==> src/rtl/rob_pkg.sv <==
// rob_pkg: shared widths, tag type and entry layout for the reorder buffer and the FUs that target it
package rob_pkg;
  localparam int TAG_W  = 3;
  localparam int DATA_W = 32;
  localparam int REG_W  = 5;
  localparam int DEPTH  = 2 ** TAG_W;
  localparam int CNT_W  = TAG_W + 1;
  typedef logic [TAG_W-1:0] rob_tag_t;
  typedef struct packed {
    logic              valid;
    logic              done;
    logic              is_branch;
    logic              mispredict;
    logic [REG_W-1:0]  dest;
    logic [DATA_W-1:0] value;
  } rob_entry_t;
endpackage

==> src/rtl/rob_lookup_port.sv <==
// rob_lookup_port: one source-operand read port (ROB_SRC_LOOKUP_EN); ports: tag, ent (all entries), adder/mul buses in; ready, val out
`ifdef ROB_SRC_LOOKUP_EN
module rob_lookup_port
  import rob_pkg::*;
(
  input  rob_tag_t                 tag,
  input  rob_entry_t [DEPTH-1:0]   ent,
  input  logic                     add_trigger,
  input  rob_tag_t                 add_tag,
  input  logic [DATA_W-1:0]        add_val,
  input  logic                     mul_trigger,
  input  rob_tag_t                 mul_tag,
  input  logic [DATA_W-1:0]        mul_val,
  output logic                     ready,
  output logic [DATA_W-1:0]        val
);
  logic add_hit, mul_hit;
  always_comb begin
    add_hit = add_trigger && add_tag == tag;
    mul_hit = mul_trigger && mul_tag == tag;
    ready   = add_hit || mul_hit || (ent[tag].valid && ent[tag].done);
    val     = add_hit ? add_val : mul_hit ? mul_val : ent[tag].value;
  end
endmodule
`endif

==> src/rtl/reorder_buffer.sv <==
// reorder_buffer: 8-entry circular ROB; allocates tags, captures out-of-order FU results, retires in order, flushes on mispredicted branch at head.
//   in : clk, reset (sync, active-low), alloc_valid/alloc_is_branch/alloc_dest, add_*/mul_* result buses, br_update/br_mispredict/br_tag
//   out: alloc_tag, rob_full, rob_empty, commit_valid/commit_reg/commit_val, flush
//   ROB_SRC_LOOKUP_EN: adds lookup_tag_a/b in, lookup_ready_a/b and lookup_val_a/b out
module reorder_buffer
  import rob_pkg::*;
(
  input  logic              clk,
  input  logic              reset,
  input  logic              alloc_valid,
  input  logic              alloc_is_branch,
  input  logic [REG_W-1:0]  alloc_dest,
  output rob_tag_t          alloc_tag,
  output logic              rob_full,
  output logic              rob_empty,
  input  logic              add_trigger,
  input  rob_tag_t          add_tag,
  input  logic [DATA_W-1:0] add_val,
  input  logic              mul_trigger,
  input  rob_tag_t          mul_tag,
  input  logic [DATA_W-1:0] mul_val,
  input  logic              br_update,
  input  logic              br_mispredict,
  input  rob_tag_t          br_tag,
`ifdef ROB_SRC_LOOKUP_EN
  input  rob_tag_t          lookup_tag_a,
  input  rob_tag_t          lookup_tag_b,
  output logic              lookup_ready_a,
  output logic              lookup_ready_b,
  output logic [DATA_W-1:0] lookup_val_a,
  output logic [DATA_W-1:0] lookup_val_b,
`endif
  output logic              commit_valid,
  output logic [REG_W-1:0]  commit_reg,
  output logic [DATA_W-1:0] commit_val,
  output logic              flush
);
  rob_entry_t [DEPTH-1:0] ent;
  rob_tag_t head, tail;
  logic [CNT_W-1:0] count;
  rob_entry_t hd;
  logic do_flush, do_commit, do_alloc, add_ok, mul_ok, br_ok;
  assign alloc_tag = tail;
  assign rob_full  = count == CNT_W'(DEPTH);
  assign rob_empty = count == '0;
  always_comb begin
    hd        = ent[head];
    do_flush  = hd.valid && hd.done && hd.is_branch && hd.mispredict;
    do_commit = hd.valid && hd.done && !do_flush;
    do_alloc  = alloc_valid && !rob_full && !do_flush;
    add_ok    = add_trigger && ent[add_tag].valid && !ent[add_tag].done;
    // adder owns a tag both buses target in the same cycle
    mul_ok    = mul_trigger && ent[mul_tag].valid && !ent[mul_tag].done && !(add_trigger && add_tag == mul_tag);
    br_ok     = br_update && ent[br_tag].valid && ent[br_tag].is_branch && !ent[br_tag].done;
  end
  always_ff @(posedge clk) begin
    if (!reset) begin
      ent          <= '0;
      head         <= '0;
      tail         <= '0;
      count        <= '0;
      commit_valid <= 1'b0;
      commit_reg   <= '0;
      commit_val   <= '0;
      flush        <= 1'b0;
    end else begin
      commit_valid <= do_commit && !hd.is_branch;
      flush        <= do_flush;
      if (do_commit && !hd.is_branch) begin
        commit_reg <= hd.dest;
        commit_val <= hd.value;
      end
      if (do_flush) begin
        ent   <= '0;
        head  <= '0;
        tail  <= '0;
        count <= '0;
      end else begin
        if (br_ok) begin
          ent[br_tag].done       <= 1'b1;
          ent[br_tag].mispredict <= br_mispredict;
        end
        if (mul_ok) begin
          ent[mul_tag].done  <= 1'b1;
          ent[mul_tag].value <= mul_val;
        end
        if (add_ok) begin
          ent[add_tag].done  <= 1'b1;
          ent[add_tag].value <= add_val;
        end
        if (do_commit) begin
          ent[head].valid <= 1'b0;
          head            <= head + TAG_W'(1);
        end
        if (do_alloc) begin
          ent[tail] <= '{valid: 1'b1, done: 1'b0, is_branch: alloc_is_branch, mispredict: 1'b0, dest: alloc_dest, value: '0};
          tail      <= tail + TAG_W'(1);
        end
        count <= count + CNT_W'(do_alloc) - CNT_W'(do_commit);
      end
    end
  end
`ifdef ROB_SRC_LOOKUP_EN
  rob_lookup_port u_lookup_a (
    .tag(lookup_tag_a), .ent(ent),
    .add_trigger(add_trigger), .add_tag(add_tag), .add_val(add_val),
    .mul_trigger(mul_trigger), .mul_tag(mul_tag), .mul_val(mul_val),
    .ready(lookup_ready_a), .val(lookup_val_a)
  );
  rob_lookup_port u_lookup_b (
    .tag(lookup_tag_b), .ent(ent),
    .add_trigger(add_trigger), .add_tag(add_tag), .add_val(add_val),
    .mul_trigger(mul_trigger), .mul_tag(mul_tag), .mul_val(mul_val),
    .ready(lookup_ready_b), .val(lookup_val_b)
  );
`endif
endmodule
==> config.mk <==
export PLATFORM = asap7
export DESIGN_NAME = reorder_buffer
export DESIGN_NICKNAME = d
export VERILOG_FILES = /design/src/rtl/rob_pkg.sv /design/src/rtl/rob_lookup_port.sv /design/src/rtl/reorder_buffer.sv
export SDC_FILE = /design/constraint.sdc
export NUM_CORES = 1
export LEC_CHECK = 0
export BUFFER_PORTS_ARGS = -buffer_cell BUFx2_ASAP7_75t_R
export CAP_MARGIN = 10
export CORE_MARGIN = 2
export CORE_UTILIZATION = 38
export CORNER = BC
export DETAILED_ROUTE_END_ITERATION = 7
export GPL_ROUTABILITY_DRIVEN = 0
export PLACE_DENSITY = 0.53
export SYNTH_ARGS = -nofsm -noshare
export SYNTH_HDL_FRONTEND = slang
export SYNTH_SLANG_ARGS = --single-unit
==> constraint.sdc <==
# times in ps, capacitances in fF
create_clock -name clk -period 830 [get_ports clk]
set_input_delay 166 -clock clk [delete_from_list [all_inputs] [get_ports clk]]
set_output_delay 166 -clock clk [all_outputs]
set_load 3 [all_outputs]
==> flow_summary.toml, run 1 <==
[status]
status = "finished, final reports clean"

[layout]
nFillCells = 3961
antennaDiodeCount = 0
drive_gt1_share_pct = 34.5
layout.nets = 2469
final_common_cell = "OA211x2"
final_cell_mix = "OA211x2, DFFHQNx1, INVx1"
largest_reg_flops = 328
area_growth_pct = 2.87
fin_cells = 2659

[logic_synthesis]
yosysTopAreaCellShare_pct = 35.9
synth_compound_area_share_pct = 36.0
synth_comb_area_leader = "compound AO/OA/AOI/OAI gates"
synthFlopType = "DFFHQNx1"
yosys.area_share.adder_pct = 0.0666
synth_top_cell_by_area = "DFFHQNx1"
synthTopCellsByArea = "DFFHQNx1, OA211x2, AO221x1, NAND2x1, AO21x1"
syn_nets = 2544
yosys_warnings = 1
synth_area_um2 = 307
synth_cell_type_count = 40
syn_area_per_cell_um2 = 0.125
synth_xor_area_share_pct = 0.528
ys_async_sr_fraction_pct = 0
ys_seq_area_share_pct = 35.9
ys_ff_latch = 377
synthSimpleGateAreaFrac_pct = 16.3
synthCells = 2457

[timing]
post-route-period-util_pct = 71.7
fin_crit_ps = 595
whs_ps = 43.2
fmax_mhz = 1680
finalMaxSlewViolations = 0
rsz0062_at_grt = "false"
fin_tns_setup_ps = 0
worstMarginPinSlew_ps = 271
finalSetupViolCount = 0
finalWorstSetupSlack_ps = 235
fin_skew_ps = 8.37
slew_headroom_pct = 15.4
hold_viol = 0

[min_path]
min_path_cells = 2
hold_path.class = "flop to flop"
hold_end = "ent[321]$_SDFFE_PP0P_"
hp-start = "ent[321]$_SDFFE_PP0P_"

[pwr]
pwr-share-clk_pct = 36.6
power_frac_comb_pct = 14.9
peakVddDrop_mv = 1.98
switchingPower_uw = 404
p_sw_share_pct = 26.5
seqPwrFrac_pct = 48.5
power_uw = 1520
p_leak_uw = 0.219
power_density_mw_per_mm2 = 4820
internal-power_uw = 1120

[routing]
detail_route.vias_per_cell = 9.68
finalWirelength_um = 10300
wl_per_cell_um = 3.88
drt-initial-drc-count = 850
vias = 25700
first_pass_iters = 5
drc = 0
ant_nets = 0

[global_route]
grt_overflow = 0
gr-usage-all-layers_pct = 11.2
grt_pass1_wl_um = 14300
grt_start_max_net_pins = 118
grt_pass1_vias = 21700

[critical_path]
cpMostUsedCell = "OA211x2"
worstPathCellList = "BUFx2, XOR2x2, OR4x1, AND5x1, OA211x2, AND3x2, NAND2x1, AO221x1, OA211x2"
reg2reg_depth = 10
crit_family = "simple AND/OR/NAND/NOR gates"
critPathArrivalTime_ps = 653
cp-start-kind = "input port"
worst-path-buf-inv = 1
cp_slowest_cell = "NAND2x1"
worstSetupEndpointType = "flop"
crit_required_ps = 888
critPathMaxFanout = 66
r2r_setup_slack_ps = 244
cpPeakStageDelay_ps = 159
worstSetupPathType = "input port to flop"
reg2reg_to = "ent[293]$_SDFF_PP0_"
r2r-start = "head[1]$_SDFFE_PP0P_"

[job]
drv_cap = 0

[clock_tree]
cts_made_buffers = 22
post-cts-setup-buffers = 0
root_buffer = "BUFx8"
hold_buffers = 0
clock_sinks = 377
cts_tree = "done"
cts_resized = 0
htree_levels = 1
clockBufferDepth = 3
clkTransAtPathRegs_ps = 17
clk_latency_ps = 74

[placement]
hpwl_um = 5710
dpl.cell_count = 2619
portBuffers = 129
pre_cts_ws_ps = 188

[floorplan]
die_h_um = 32.4
die_area_mm2 = 0.00105
core_um2 = 796
start_util_pct = 38.5
io_pins = 130
die_x_um = 32.4
rows = 104
-- cell type report --
cell class,instances,area [um^2],share of cell area [%]
timing repair buffer,144,11.1,3.53
clock buffer,34,8.60,2.73
tap,261,7.61,2.41
inverter,348,15.3,4.85
multi-input combinational,1489,162,51.5
clock inverter,6,0.496,0.157
sequential,377,110,34.9
-- worst min-delay path, stage by stage, from the launching register on --
cell	delay (ps)
DFFHQNx1	36
INVx1	6
AO32x1	14
-- worst max path at each step --
| stage | slack, ps | cells past startpoint | start | endpoint |
|---|---|---|---|---|
| floorplan | 429 | 10 | br_tag[1] | ent[203]$_SDFF_PP0_ |
| global placement | 184 | 9 | mul_tag[0] | ent[57]$_SDFF_PP0_ |
| detailed placement | 188 | 9 | mul_tag[0] | ent[56]$_SDFF_PP0_ |
| CTS | 262 | 10 | head[1]$_SDFFE_PP0P_ | ent[296]$_SDFF_PP0_ |
| global route | 231 | 10 | head[1]$_SDFFE_PP0P_ | ent[296]$_SDFF_PP0_ |
| finish | 235 | 9 | mul_tag[0] | ent[14]$_SDFF_PP0_ |
-- metrics by stage --
step	area [um^2]	utilization, %
floorplan	307	-
global placement	306	38.4
detailed placement	306	38.5
CTS	315	39.6
global route	315	39.6
finish	315	39.6
-- logic make-up after synthesis --
logic type,count (synthesis)
AO/OA/AOI/OAI,935
buffers and inverters,591
AND/OR/NAND/NOR,543
flip-flops,377
XOR/XNOR,10
adder cells (fa/ha/maj),1
-- routing by layer --
metal	up-vias	track usage [%]	share of wire (%)	routed length, um
M1	8742	-	-	-
M2	14500	27.7	39	4010
M3	2329	22.5	47	4840
M4	209	2.46	12	1230
M5	2	1.60	2.2	232
M6	0	0	0.058	6
M7	-	0	0	0
-- synth_stat cells (5+ instances only) --
cell,instances
OR2x2,10
INVx1,344
AND3x1,55
AND2x4,11
BUFx2,189
AO21x1,186
NOR2x1,19
OAI21x1,6
AND4x1,13
OR4x1,8
OA211x2,474
NAND3x1,7
BUFx3,46
NAND2x1,216
BUFx6f,7
AO32x1,7
OA21x2,17
DFFHQNx1,377
AND2x2,96
OR3x1,86
XNOR2x2,7
AOI21x1,8
NAND2x2,11
AOI211x1,5
AO221x1,225
-- power groups by stage --
stage	clock network [uW]	logic (uW)	registers (uW)
after floorplan	0	182	759
after global placement	0	222	762
after detailed placement	0	224	762
after CTS	558	225	739
after global routing	575	235	739
final	557	226	738
No activity file was read; power rests on OpenSTA's default activity.
==> run 2: changes to the inputs <==
Settings changed: PLACE_DENSITY 0.53 to 0.55.
Clock period 830 ps to 530 ps, I/O delays scaled along.
==> run 2 against run 1 <==
Net effect:
- hold slack gained 0.35 ps
- register-to-register slack got worse by 130 ps
- die area unchanged
- non-clock buffer count is 24 higher
- combinational power grew 56%
==> flow_summary.toml, run 2 (synthesis gave the netlist of run 1 again) <==
[status]
status = "finished, final reports clean"

[job]
drv_cap = 0

[global_route]
grt_pass1_wl_um = 14100
gr-usage-all-layers_pct = 10.9
grt_start_max_net_pins = 118
grt_pass1_vias = 21700
grt_overflow = 0

[pwr]
peakVddDrop_mv = 2.72
switchingPower_uw = 626
p_leak_uw = 0.223
power_density_mw_per_mm2 = 7580
power_frac_comb_pct = 14.6
seqPwrFrac_pct = 47.9
p_sw_share_pct = 26.0
internal-power_uw = 1790
pwr-share-clk_pct = 37.5

[layout]
finish.instance_area_um2 = 318
multiInputGateArea_um2 = 162
antennaDiodeCount = 0
final_common_cell = "OA211x2"
drive_gt1_share_pct = 35.1
largest_reg_flops = 328
post-route-util_pct = 40.0
nFillCells = 3957
ff_latch_area_um2 = 110
final_cell_mix = "OA211x2, DFFHQNx1, INVx1"
layout.nets = 2493
area_growth_pct = 3.77

[floorplan]
die_x_um = 32.4
core_um2 = 796
rows = 104
die_h_um = 32.4
start_util_pct = 38.5
io_pins = 130
die_area_mm2 = 0.00105

[timing]
rsz0062_at_grt = "false"
slew_headroom_pct = 13.8
finalMaxSlewViolations = 0
fin_crit_ps = 417
fmax_mhz = 2400
finalSetupViolCount = 0
worstMarginPinSlew_ps = 276
fin_skew_ps = 7.94
fin_tns_setup_ps = 0
hold_viol = 0
post-route-period-util_pct = 78.6

[routing]
wl_per_cell_um = 3.74
drt-initial-drc-count = 947
detail_route.vias_per_cell = 9.49
drc = 0
finalWirelength_um = 10000
first_pass_iters = 5
route.m3.wl_um = 4610
ant_nets = 0
vias = 25500
route.m4.wl_um = 1410
wl_m2_um = 3670

[critical_path]
cpPeakStageDelay_ps = 83
crit_family = "simple AND/OR/NAND/NOR gates"
crit_required_ps = 591
critPathMaxFanout = 34
cp-start-kind = "flop"
cp_slowest_cell = "DFFHQNx2"
worstPathCellList = "BUFx3, NAND2x1, OA211x2, OR3x1, NAND2x1, OR4x2, BUFx3, NAND2x2, AND2x4, OA211x2"
worst-path-buf-inv = 2
critPathArrivalTime_ps = 478
worstSetupEndpointType = "flop"
worstSetupPathType = "flop to flop"

[clock_tree]
cts_tree = "done"
htree_levels = 1
root_buffer = "BUFx8"
cts_made_buffers = 22
hold_buffers = 0
clock_sinks = 377
clockBufferDepth = 3
clk_latency_ps = 74
cts_resized = 0
post-cts-setup-buffers = 0
clkTransAtPathRegs_ps = 13

[min_path]
hold_path.class = "flop to flop"

[placement]
hpwl_um = 5920
place_area_um2 = 309
portBuffers = 129
run 2: changes by cell type in the layout (fill, tap and decap cells not counted):
| cell | change |
|---|---|
| BUFx3 | +19 |
| BUFx6f | +7 |
| BUFx4f | +4 |
| INVx3 | -3 |
| BUFx2 | -2 |
| BUFx10 | -1 |
| BUFx12f | -1 |
| BUFx24 | +1 |
| INVx5 | -1 |
| INVx6 | +1 |
run 2: final timing paths:
check / to / cells after the start / slack [ps] / from
setup / recovery: ent[167]$_SDFF_PP0_ / 10 / 113 / head[1]$_SDFFE_PP0P_
hold / removal: ent[322]$_SDFFE_PP0P_ / 2 / 44 / ent[322]$_SDFFE_PP0P_
setup reg to reg: ent[167]$_SDFF_PP0_ / 10 / 113 / head[1]$_SDFFE_PP0P_
hold reg to reg: ent[322]$_SDFFE_PP0P_ / 2 / 44 / ent[322]$_SDFFE_PP0P_
run 2: through the flow:
stage / power, uW / setup slack, ps / hold WS [ps] / std cells
2_1_floorplan: 1470 / 189 / 42.1 / 2457
3_3_place_gp: 1540 / 103 / 43.2 / 2641
3_5_place_dp: 1540 / 100 / 43.4 / 2643
4_1_cts: 2410 / 123 / 43.8 / 2683
5_1_grt: 2460 / 103 / 45.3 / 2683
6_report: 2410 / 113 / 43.5 / 2683
run 2: power groups by stage:
stage	combinational [uW]	sequential (uW)	clock, uW
2_1_floorplan	284	1190	0
3_3_place_gp	345	1190	0
3_5_place_dp	347	1190	0
4_1_cts	349	1160	906
5_1_grt	365	1160	935
6_report	352	1160	903
run 2: cell type report:
| class | instances | area share (%) |
|---|---|---|
| multi-input combinational | 1489 | 51.0 |
| tap | 261 | 2.39 |
| timing repair buffer | 168 | 4.19 |
| inverter | 348 | 4.81 |
| sequential | 377 | 34.6 |
| clock inverter | 3 | 0.0917 |
| clock buffer | 37 | 2.94 |
run 2: worst min-delay path, cell delays in order (launching register included):
cell and delay [ps]:
DFFHQNx1 35, INVx1 7, AO32x1 14
run 2: layer usage:
| layer | share of wire, % | global-route usage, % | vias to the layer above |
|---|---|---|---|
| M1 | - | - | 8789 |
| M2 | 37 | 26.1 | 14000 |
| M3 | 46 | 21.5 | 2441 |
| M4 | 14 | 3.34 | 228 |
| M5 | 3.3 | 2.21 | 2 |
| M6 | 0 | 0 | 0 |
| M7 | 0 | 0 | - |
==> run 3: changes to the inputs <==
Settings changed: PLACE_DENSITY 0.55 to 0.53.
Clock period 530 ps to 420 ps, I/O delays scaled along.
==> run 3 against run 2 <==
Net effect:
- the run now ends with max-slew violations unresolved
- count of clock-buffer cells in the layout unchanged
- global-route usage grew 0.25 points
- non-clock buffer count is 23 higher
- die area did not move
- flip-flop and latch count stayed put
- clock skew is 3.9 ps higher
- clock power up 36%
- critical path depth fell by 3
- core utilization grew 0.42 points
- design area grew 1.1%
- maximum frequency is 4.0% higher
- critical path type unchanged
- largest cell class unchanged
==> flow_summary.toml, run 3 (synthesis gave the netlist of run 1 again) <==
[floorplan]
io_pins = 130
die_area_mm2 = 0.00105
die_h_um = 32.4
die_x_um = 32.4
core_um2 = 796
start_util_pct = 38.5
rows = 104

[critical_path]
worstSetupPathType = "flop to flop"
cp-start-kind = "flop"
critPathArrivalTime_ps = 467
critPathMaxFanout = 99
worstSetupEndpointType = "flop"
crit_required_ps = 486

[layout]
drive_gt1_share_pct = 35.8
largest_reg_flops = 328
final_common_cell = "OA211x2"
post-route-util_pct = 40.4
antennaDiodeCount = 0
nFillCells = 3953
fin_cells = 2708
layout.nets = 2517
final_cell_mix = "OA211x2, DFFHQNx1, INVx1"
area_growth_pct = 4.86

[clock_tree]
cts_made_buffers = 23
clockBufferDepth = 3
clock_sinks = 377
root_buffer = "BUFx8"
hold_buffers = 0
clkTransAtPathRegs_ps = 19
cts_tree = "done"
cts_resized = 0
post-cts-setup-buffers = 0
htree_levels = 1
clk_latency_ps = 78

[routing]
detail_route.vias_per_cell = 9.46
wl_per_cell_um = 3.79
first_pass_iters = 5
drc = 0
ant_nets = 0
finalWirelength_um = 10300
drt-initial-drc-count = 981
vias = 25600

[timing]
fin_crit_ps = 401
rsz0062_at_grt = "false"
fmax_mhz = 2490
finalSetupViolCount = 0
slew_headroom_pct = -9.31
finalMaxSlewViolations = 37
worstMarginPinSlew_ps = 350
post-route-period-util_pct = 95.4
fin_skew_ps = 11.9
fin_tns_setup_ps = 0
hold_viol = 0

[global_route]
grt_pass1_wl_um = 14300
grt_overflow = 0
grt_start_max_net_pins = 100
gr-usage-all-layers_pct = 11.2
grt_pass1_vias = 21700

[pwr]
peakVddDrop_mv = 5.59
power_density_mw_per_mm2 = 9750
p_leak_uw = 0.228
power_uw = 3140

[job]
drv_cap = 0

[placement]
dpl.cell_count = 2666
portBuffers = 129
hpwl_um = 6060

[status]
violations = "max-slew violations"
status = "finished, violations left"

[min_path]
hold_path.class = "input port to flop"
[run 3: cell types whose count changed in the layout (fill, tap and decap cells not counted), sizes merged]
cell  before  now
INV      351  353
BUF      205  228
[run 3: layout make-up]
class,instances,area (um^2),area share [%]
multi-input cells,1489,162,50.5
flip-flops and latches,377,110,34.2
repair buffers,191,15.7,4.88
inverters,348,15.3,4.76
clock buffers,37,10.1,3.14
well taps,261,7.61,2.37
clock inverters,5,0.539,0.168
[run 3: report_power, final]
group | switching [uW] | total (uW) | leakage (uW) | internal [uW]
combinational | 241 | 450 | 0.155 | 209
clock | 535 | 1230 | 0.0105 | 691
sequential | 33.2 | 1460 | 0.0622 | 1430
[run 3: stage by stage]
stage          setup WS, ps  cell area (um^2)  hold slack [ps]
2_1_floorplan          93.3               307             42.1
3_3_place_gp           39.8               311             42.8
3_5_place_dp           35.3               311             43.0
4_1_cts                41.9               322             24.9
5_1_grt                21.7               322             27.5
6_report               19.2               322             31.4
[run 3: layer usage]
metal | up-vias | wire length (um) | global-route usage, %
M7 | - | 0 | 0
M6 | 0 | 4 | 0
M5 | 6 | 335 | 2.25
M4 | 221 | 1410 | 3.47
M3 | 2373 | 4680 | 21.9
M2 | 14200 | 3820 | 26.8
M1 | 8838 | - | -
[run 3: worst max-delay path: stages (launching register included)]
cell and delay, ps:
DFFHQNx3 65, BUFx6f 25, BUFx3 82, NAND2x1 24
OA211x2 22, OA21x2 16, AO21x1 15, OA211x2 21
[run 3: path summary, 6_finish.rpt]
path                          from                           to  slack, ps  cells after the start
max           head[0]$_SDFFE_PP0P_  commit_val[23]$_SDFFE_PN0P_         19                      7
min                  alloc_dest[0]        ent[319]$_SDFFE_PP0P_         31                      2
max reg2reg   head[0]$_SDFFE_PP0P_  commit_val[23]$_SDFFE_PN0P_         19                      7
min reg2reg  ent[319]$_SDFFE_PP0P_        ent[319]$_SDFFE_PP0P_         43                      2
